File: src/rtl/mult16_seq_ctrl.sv
`default_nettype none
// +--------------------------------------------------------------------------+
// | mult16_seq_ctrl                                                          |
// | 16x16 signed multiply sequenced over a shared external 8x8 multiplier.   |
// | Revision: 1.0                                                            |
// +--------------------------------------------------------------------------+
module mult16_seq_ctrl #(
  parameter bit ZERO_SKIP = 1'b0
) (
  input  logic               i_clk,
  input  logic               i_rst_n,
  input  logic               i_valid,
  output logic               o_ready,
  input  logic signed [15:0] i_a,
  input  logic signed [15:0] i_b,
  output logic               o_valid,
  input  logic               i_ready,
  output logic signed [31:0] o_z,
  output logic               o_range_err,
  output logic signed [7:0]  o_mA,
  output logic signed [7:0]  o_mB,
  input  logic signed [15:0] i_mP,
  output logic               o_busy
);

  typedef enum logic [2:0] {
    IDLE = 3'd0,
    S0   = 3'd1,
    S1   = 3'd2,
    S2   = 3'd3,
    S3   = 3'd4,
    DONE = 3'd5
  } state_t;

  state_t      r_state;
  state_t      w_state_nxt;
  logic [15:0] r_a;
  logic [15:0] r_b;
  logic [31:0] r_acc;
  logic        r_range_err;

  logic [7:0]  w_la;
  logic [7:0]  w_ha;
  logic [7:0]  w_lb;
  logic [7:0]  w_hb;
  logic [31:0] w_prod_sx;
  logic [31:0] w_acc_add;
  logic        w_accept;
  logic        w_zero_op;

  // Low halves are zero-extended so only the high halves carry the sign.
  assign w_la      = {1'b0, r_a[6:0]};
  assign w_ha      = r_a[14:7];
  assign w_lb      = {1'b0, r_b[6:0]};
  assign w_hb      = r_b[14:7];
  assign w_prod_sx = {{16{i_mP[15]}}, i_mP};
  assign w_accept  = i_valid && (r_state == IDLE);
  assign w_zero_op = ZERO_SKIP && ((r_a == 16'd0) || (r_b == 16'd0));

  always_comb begin
    w_state_nxt = r_state;
    o_mA        = '0;
    o_mB        = '0;
    w_acc_add   = '0;
    case (r_state)
      IDLE: begin
        if (i_valid) w_state_nxt = S0;
      end
      S0: begin
        if (w_zero_op) begin
          w_state_nxt = DONE;
        end else begin
          o_mA        = w_la;
          o_mB        = w_lb;
          w_acc_add   = w_prod_sx;
          w_state_nxt = S1;
        end
      end
      S1: begin
        o_mA        = w_la;
        o_mB        = w_hb;
        w_acc_add   = w_prod_sx << 7;
        w_state_nxt = S2;
      end
      S2: begin
        o_mA        = w_ha;
        o_mB        = w_lb;
        w_acc_add   = w_prod_sx << 7;
        w_state_nxt = S3;
      end
      S3: begin
        o_mA        = w_ha;
        o_mB        = w_hb;
        w_acc_add   = w_prod_sx << 14;
        w_state_nxt = DONE;
      end
      DONE: begin
        if (i_ready) w_state_nxt = IDLE;
      end
      default: w_state_nxt = IDLE;
    endcase
  end

  always_ff @(posedge i_clk) begin
    if (!i_rst_n) begin
      r_state     <= IDLE;
      r_a         <= '0;
      r_b         <= '0;
      r_acc       <= '0;
      r_range_err <= 1'b0;
    end else begin
      r_state <= w_state_nxt;
      if (w_accept) begin
        r_a         <= i_a;
        r_b         <= i_b;
        r_acc       <= '0;
        r_range_err <= (i_a[15] ^ i_a[14]) | (i_b[15] ^ i_b[14]);
      end else begin
        r_acc <= r_acc + w_acc_add;
      end
    end
  end

  assign o_z         = r_acc;
  assign o_range_err = r_range_err;
  assign o_ready     = (r_state == IDLE);
  assign o_valid     = (r_state == DONE);
  assign o_busy      = (r_state != IDLE);

endmodule
`default_nettype wire

File: config.mk
export PLATFORM = asap7
export DESIGN_NAME = mult16_seq_ctrl
export DESIGN_NICKNAME = d
export VERILOG_FILES = /design/src/rtl/mult16_seq_ctrl.sv
export SDC_FILE = /design/constraint.sdc
export NUM_CORES = 1
export LEC_CHECK = 0
export BUFFER_PORTS_ARGS = -buffer_cell BUFx2_ASAP7_75t_R
export CELL_PAD_IN_SITES_DETAIL_PLACEMENT = 0
export CELL_PAD_IN_SITES_GLOBAL_PLACEMENT = 1
export CORE_MARGIN = 0.75
export CORE_UTILIZATION = 49
export CORNER = BC
export CTS_CLUSTER_SIZE = 40
export DETAILED_ROUTE_END_ITERATION = 8
export GPL_TIMING_DRIVEN = 1
export PLACE_DENSITY = 0.93
export SYNTH_ARGS = -nofsm -noshare
export SYNTH_HDL_FRONTEND = slang
export SYNTH_SLANG_ARGS = --single-unit
File: constraint.sdc
# times in ps, capacitances in fF
create_clock -name i_clk -period 1030 [get_ports i_clk]
set_input_delay 154.5 -clock i_clk [delete_from_list [all_inputs] [get_ports i_clk]]
set_output_delay 154.5 -clock i_clk [all_outputs]
set_load 2 [all_outputs]
# [Word level (Yosys, flattened, before mapping)]
# Cells that the tools add are included.
[word_totals] register_bits=66 output_inout_bits=52
[classes] add_sub_neg=1 n_eq_ne=7 mux=6 bitwise=4 reduce_logical=10
[op_table] cell="$pmux W32 S3" n=1
[op_table] cell="$add A32 B32 Y32" n=1
[op_table] cell="$pmux W8 S2" n=2
[op_table] cell="$pmux W3 S6" n=1
[op_table] cell="$reduce_or A2 Y1" n=6
[op_table] cell="$eq A3 B2 Y1 const B" n=2
[op_table] cell="$eq A3 B3 Y1 const B" n=2
[op_table] cell="$mux W3" n=2
[op_table] cell="$eq A3 B1 Y1 const B" n=1
[op_table] cell="$logic_not A3 Y1" n=1
[op_table] cell="$reduce_bool A3 Y1" n=1
[op_table] cell="$ne A2 B1 Y1 const B" n=1
[op_table] cell="$ne A2 B2 Y1 const B" n=1
[op_table] cell="$reduce_and A2 Y1" n=1
[op_table] cell="$xor A1 B1 Y1" n=2
[op_table] cell="$logic_and A1 B1 Y1" n=1
[op_table] cell="$not A1 Y1" n=1
[op_table] cell="$or A1 B1 Y1" n=1

# [Longest topological paths before layout]
# Gate-level depths: netlist (run 1).
[depth] depth_word=4 depth_mapped=16 ltp_nobuf=14

# [Least setup slack after synthesis (run 1)]
# No wires, ideal clock.
[synth_timing] path_type="input -> register" start="in i_mP[0]" end="reg r_acc[30], in the netlist o_z[30]" setup_time_ps=15.3 t_arrival_ps=443.8 required_time_ps=1014.7 path_slack_ps=570.9 cell_stages=13 cell_sequence="INVx1 -> OR4x1 -> FAx1 -> OA21x2 -> AND5x1 -> AOI221x1 -> OA21x2 -> OR5x1 -> OA211x2 -> OA221x2 -> OA211x2 -> XNOR2x1 -> NOR2x2"
[synth_between] elab_chain_len=2
[synth_rtl] element="start, declared" line_no="22" text="input logic signed [15:0] i_mP,"
[synth_rtl] element="$pmux W32 S3" line_no="65" text="case (r_state)"
[synth_rtl] element="$add A32 B32 Y32" line_no="119" text="r_acc <= r_acc + w_acc_add;"
[synth_rtl] element="end signal, assigned" line_no="119"
[synth_rtl] element="end, declared" line_no="39" text="logic [31:0] r_acc;"
# Every way passes these cells.
# A chain may end at the register's enable or synchronous reset.

# [Worst setup path in the final report (run 1)]
[layout_timing] start="reg r_state[1]" end="reg r_acc[30], in the netlist o_z[30]"
[layout_between] elab_chain_len=4 word_cells_on_any_way=10 cone_classes="1 x add/sub; 4 x eq/ne; 1 x mux; 4 x reduce/logical"
[layout_rtl] element="start, declared" line_no="35" text="state_t r_state;"
[layout_rtl] element="start signal, assigned" line_no="112" text="r_state <= w_state_nxt;"
[layout_rtl] element="$eq A3 B2 Y1" line_no="65"
[layout_rtl] element="$reduce_or A2 Y1 (no line)"
[layout_rtl] element="$pmux W32 S3" line_no="65"
[layout_rtl] element="$add A32 B32 Y32" line_no="119"
# Parallel ways exist; a longest one is shown, timed or not.

==> results.ini, run 1 <==
[sta]
hold_viol_final=0
fin_skew_ps=3.18
relSlewSlack_pct=26.5
setup_tns_ps=0
drv_slew=0
finalCriticalPeriod_ps=498
max_freq_ghz=2.01
rsz0062_at_grt=no
tightest_slew_ps=235
period_share_pct=48.3
fin_hold_ws_ps=54.6
setup_viol=0

[layout]
drive_above_1_share_pct=41.6
multi_input_area_um2=59.5
n_antenna_cell=0
nNetsFinal=822
fill_cells=914
final_util_pct=55.3
layout_common_cells=103 x BUFx2, 66 x DFFHQNx1, 60 x INVx1, 45 x NAND2x1, 45 x OA211x2
final_common_cell=BUFx2
area_delta_synth_final_pct=11.1
regArea_um2=19.2

[pwr]
p_leak_nw=63.8
p_per_area_mw_per_mm2=4270
vdd.ir_drop.worst_uv=1130

[critical_path]
rr_startpoint=r_state[1]$_SDFFE_PN0P_
cp_max_fo=34
critPathArrivalTime_ps=535
crit_start=r_state[1]$_SDFFE_PN0P_
max_stage_delay_ps=111
endpoint_kind=flip-flop
crit_chain=INVx2 -> OR4x1 -> FAx1 -> OA21x2 -> AND5x1 -> AOI221x1 -> OA21x2 -> OR5x1 -> OA211x2 -> OA221x2 -> OA211x2 -> XNOR2x1 -> NOR2x2
critPathSlowestCell=DFFHQNx1
cp-start-kind=flip-flop
reg2reg_depth=13
crit_type=flip-flop to flip-flop
cp_data_required_time_ps=1067

[drt]
firstDrtPassIters=4
wl_per_cell_um=2.31
drc=0
drtIter0Drc=146
antenna_left=0
totalWireLength_mm=2.01
num_vias=6986
vias_per_cell=8.03

[die]
die-area_um2=215
die_y_um=14.6
coreArea_um2=170
rows=48
io_pins=104
start_util_pct=49.8
die_x_um=14.6

[yosys]
synth-main-ff-cell=DFFHQNx1
synth_fa_ha_area_share_pct=2.87
syn-cell-area_um2=84.7
async_flop_share_pct=0
ys_seq_elements=66
syn_area_per_cell_um2=0.122
yosysWarnings=1
synthSimpleGateAreaFrac_pct=28.3
synth_xor_area_share_pct=8.62
synth_compound_area_share_pct=30.5
synth_comb_area_leader=compound AO/OA/AOI/OAI gates
ys_seq_area_share_pct=22.7
syn_nets=745
ys_types=46
synthCells=692

[clock_tree]
cts_buffer_depth=2
clkLatencyLatePin_ps=49
clock_sinks=66
cts_root_buf=BUFx4
numCtsBuffers=9
ctsResizeCount=0
path_clk_slew_ps=20
postCtsSetupBuffers=0
ctsHoldBuffers=0
tritoncts=built
htree_levels=3

[global_routing]
grt_max_degree=62
grt_usage_pct=11.5
first_global_vias=6483
grt.overflow.total=0
grt_first_pass_wirelength_mm=3.13

[run]
drv_cap=0

[place]
io_buffers=103
gp_congestion=0.577
dpl.hpwl_mm=1.56

[hold_path]
whs_path_depth=3
hold_class=flip-flop to flip-flop
hold_start=o_range_err$_SDFFE_PN0P_

[run_status]
status=completed

-- Yosys cell counts, types with 15 or more instances --
master,n,area share [%]
NAND2x1,45,4.6
AND2x2,26,2.7
XNOR2x2,31,5.9
OR4x1,24,2.9
OAI21x1,19,2.6
DFFHQNx1,66,23
AND4x1,15,1.8
AO21x1,35,3.6
BUFx2,26,2.2
AND3x1,36,3.7
MAJx2,17,2.6
OR3x1,42,4.3
INVx1,60,3.1
AOI21x1,17,2.3
OA21x2,31,3.7
OA211x2,45,6.2
NOR2x1,33,3.4
-- worst paths after layout --
path / slack, ps / to
max: 532 / o_z[30]$_SDFF_PP0_
min: 55 / o_range_err$_SDFFE_PN0P_
max reg2reg: 532 / o_z[30]$_SDFF_PP0_
min reg2reg: 55 / o_range_err$_SDFFE_PN0P_
-- area by class of cell --
type	instances	area share, %
clock inverter	7	1.24
timing repair buffer	105	8.16
sequential	66	20.4
multi-input combinational	525	63.3
tap	96	2.97
inverter	62	2.93
clock buffer	9	0.976
-- cell families (layout without fill, tap and decap cells) --
kind of cell / after synthesis / after routing
simple gates: 256 / 256
flops: 66 / 66
compound gates: 206 / 206
xor+xnor: 45 / 45
buf+inv: 101 / 183
fa+ha+maj: 18 / 18
-- critical path: cells and delay by family, from the launching register on --
kind / cells / cell delay [ps]
fa+ha+maj: 1 / 34
compound gates: 6 / 147
simple gates: 4 / 113
flops: 1 / 111
xor+xnor: 1 / 19
buf+inv: 1 / 56
-- flip-flops by register name, indices dropped and copies added, names as in the netlist --
signal / cells
o_range_err: 1
o_z: 32
r_state: 3
r_a: 15
r_b: 15
-- layer usage --
metal	track usage, %	share of wire, %	wire length, um	vias to the layer above
M7	0	0	0	-
M3	23.8	50	997	483
M2	24.4	35	712	3741
M6	0	0	0	0
M4	3.64	11	219	102
M1	-	-	-	2660
M5	3.84	4.1	83	0
-- power by group --
| group | total, mW | switching [mW] | internal (mW) |
|---|---|---|---|
| Clock | 0.0729 | 0.0461 | 0.0269 |
| Sequential | 0.135 | 0.0164 | 0.118 |
| Combinational | 0.194 | 0.105 | 0.0890 |
| Total | 0.402 | 0.167 | 0.234 |
-- metrics by stage --
step                instances  cell area [um2]  worst slack (ps)  power, mW
detailed placement        854             92.0               537      0.331
global placement          854             92.0               544      0.329
CTS                       870             94.1               535      0.401
global route              870             94.1               518      0.414
finish                    870             94.1               532      0.402
floorplan                 692             84.7               571      0.303
Note: power is estimated with default switching activity, not from simulation.
==> run 2: changes to the inputs <==
--- a/config.mk
+++ b/config.mk
@@ -9,12 +9,12 @@
 export CELL_PAD_IN_SITES_DETAIL_PLACEMENT = 0
 export CELL_PAD_IN_SITES_GLOBAL_PLACEMENT = 1
 export CORE_MARGIN = 0.75
-export CORE_UTILIZATION = 49
+export CORE_UTILIZATION = 41
 export CORNER = BC
 export CTS_CLUSTER_SIZE = 40
 export DETAILED_ROUTE_END_ITERATION = 8
 export GPL_TIMING_DRIVEN = 1
-export PLACE_DENSITY = 0.93
+export PLACE_DENSITY = 0.84
 export SYNTH_ARGS = -nofsm -noshare
 export SYNTH_HDL_FRONTEND = slang
 export SYNTH_SLANG_ARGS = --single-unit
==> constraint.sdc (replaced) <==
# times in ps, capacitances in fF
create_clock -name i_clk -period 413 [get_ports i_clk]
set_input_delay 61.95 -clock i_clk [delete_from_list [all_inputs] [get_ports i_clk]]
set_output_delay 61.95 -clock i_clk [all_outputs]
set_load 2 [all_outputs]
==> run 2 against run 1 <==
Effect of this change: count of clock-buffer cells in the layout is 1 higher; combinational power grew to 2.6 times the previous value; critical path depth grew 2; cell count up 2.6%; non-clock buffer count up 13; sequential power rose by 140%; maximum frequency up 31%.
==> results.ini, run 2 (synthesis results as in run 1) <==
[run_status]
status=completed

[critical_path]
reg2reg_depth=15  ; +2
rr_startpoint=r_state[0]$_SDFFE_PN0P_
cp_data_required_time_ps=453  ; -614 ps
crit_start=r_state[0]$_SDFFE_PN0P_
rrSetupSlack_ps=33  ; -499 ps
endpoint_kind=flip-flop
r2r_end=o_z[30]$_SDFF_PP0_
crit_type=flip-flop to flip-flop
cp-start-kind=flip-flop
cp_max_fo=12  ; -65%
critPathArrivalTime_ps=420  ; -115 ps

[sta]
fin_skew_ps=3.25  ; +0.0741 ps
drv_slew=0  ; unchanged
setup_tns_ps=0  ; unchanged
relSlewSlack_pct=47.3  ; +21 points
tightest_slew_ps=168  ; -66.8 ps
setup_viol=0  ; unchanged
period_share_pct=92.0  ; +44 points
hold_viol_final=0  ; unchanged
fin_hold_ws_ps=29.9  ; -24.7 ps
max_freq_ghz=2.63  ; +31%
rsz0062_at_grt=no
finalCriticalPeriod_ps=380  ; -118 ps

[layout]
n_antenna_cell=0  ; unchanged
layout_common_cells=103 x BUFx2, 66 x DFFHQNx1, 60 x INVx1, 45 x OA211x2, 44 x NAND2x1
drive_above_1_share_pct=42.7  ; +1.1 points
fill_cells=1088  ; +19%
fin_cells=893  ; +2.6%
nNetsFinal=835  ; +1.6%
area_delta_synth_final_pct=13.3
largest_reg_flops=32  ; unchanged
final_common_cell=BUFx2

[pwr]
power_mw=1.04  ; +160%
p_leak_nw=65.5  ; +2.8%
p_per_area_mw_per_mm2=10800  ; +150%
vdd.ir_drop.worst_uv=3670  ; +230%

[place]
post-place-cells=877  ; +2.7%
io_buffers=103  ; unchanged
dpl.hpwl_mm=1.59  ; +2.0%
gp_congestion=0.581  ; +0.73%

[drt]
drtIter0Drc=143  ; -2.1%
vias_per_cell=7.90  ; -1.6%
totalWireLength_mm=2.06  ; +2.1%
antenna_left=0  ; unchanged
num_vias=7059  ; +1.0%
wl_m4_um=209  ; -4.6%
wl_m3_um=989  ; -0.80%
drc=0  ; unchanged
firstDrtPassIters=3  ; -1
wl_m2_um=801  ; +13%
wl_per_cell_um=2.30  ; -0.54%

[clock_tree]
postCtsSetupBuffers=0  ; unchanged
path_clk_slew_ps=20  ; about the same
ctsHoldBuffers=0  ; unchanged
clkLatencyLatePin_ps=49  ; about the same
clock_sinks=66  ; unchanged
ctsResizeCount=0  ; unchanged
htree_levels=3  ; unchanged
cts_root_buf=BUFx4
numCtsBuffers=9  ; unchanged
tritoncts=built
cts_buffer_depth=2  ; unchanged

[die]
die_x_um=15.9  ; +8.4%
die-area_um2=252  ; +17%
start_util_pct=41.2  ; -8.6 points
io_pins=104  ; unchanged
die_y_um=15.9  ; +8.4%
coreArea_um2=206  ; +21%
rows=53  ; +10%

[global_routing]
first_global_vias=6253  ; -3.5%
grt_usage_pct=10.0  ; -1.4 points
grt_first_pass_wirelength_mm=3.18  ; +1.7%
grt.overflow.total=0  ; unchanged
grt_max_degree=62  ; unchanged

[hold_path]
hold_class=input pin to flip-flop
hold_start=i_a[4]
whs_path_depth=2  ; -1
min_delay_worst_endpoint=r_a[4]$_SDFFE_PN0P_

[run]
drv_cap=0  ; unchanged

## run 2: worst max path at each step
stage                         end  depth (start not counted)
6_report       o_z[30]$_SDFF_PP0_                         15
5_1_grt        o_z[30]$_SDFF_PP0_                         15
4_1_cts        o_z[30]$_SDFF_PP0_                         15
3_5_place_dp   o_z[30]$_SDFF_PP0_                         15
3_3_place_gp   o_z[30]$_SDFF_PP0_                         15
2_1_floorplan  o_z[30]$_SDFF_PP0_                         15
## run 2: report_power, final
group	total (mW)	switching, mW	internal, mW
Clock	0.212	0.114	0.0973
Combinational	0.497	0.271	0.227
Sequential	0.327	0.0325	0.295
## run 2: final cells by class
class / instances / area [um2] / share of cell area [%]
Multi-Input combinational cell: 525 / 59.6 / 62.1
Timing Repair Buffer: 118 / 8.82 / 9.19
Clock buffer: 10 / 1.36 / 1.41
Tap cell: 106 / 3.09 / 3.22
Inverter: 62 / 2.76 / 2.87
Clock inverter: 6 / 1.08 / 1.12
Sequential cell: 66 / 19.2 / 20.1
## run 2: critical path, stage by stage (launching register included)
cell	delay, ps
DFFHQNx1	45
INVx3	19
AND3x2	34
NAND2x1	13
FAx1	24
BUFx3	20
AND2x2	16
MAJx2	17
AOI221x1	16
OA21x2	25
OR5x1	30
OA211x2	29
OA221x2	28
OA211x2	25
XNOR2x1	19
NOR2x2	7
## run 2: routing by layer
layer | GRT usage, % | vias to the layer above | part of all wire (%)
M2 | 23.5 | 3858 | 39
M3 | 19.9 | 435 | 48
M1 | - | 2690 | -
M6 | 0 | 0 | 0
M5 | 2.50 | 0 | 2.7
M7 | 0 | - | 0
M4 | 2.93 | 76 | 10
## run 2: per-stage QoR
step / utilization [%] / worst slack, ps / cell area [um2]
global route: 46.7 / 19.9 / 96.0
global placement: 45.5 / 30.4 / 93.5
detailed placement: 45.5 / 27.9 / 93.5
CTS: 46.7 / 33.6 / 96.0
finish: 46.7 / 33.0 / 96.0
floorplan: - / 7.72 / 84.8
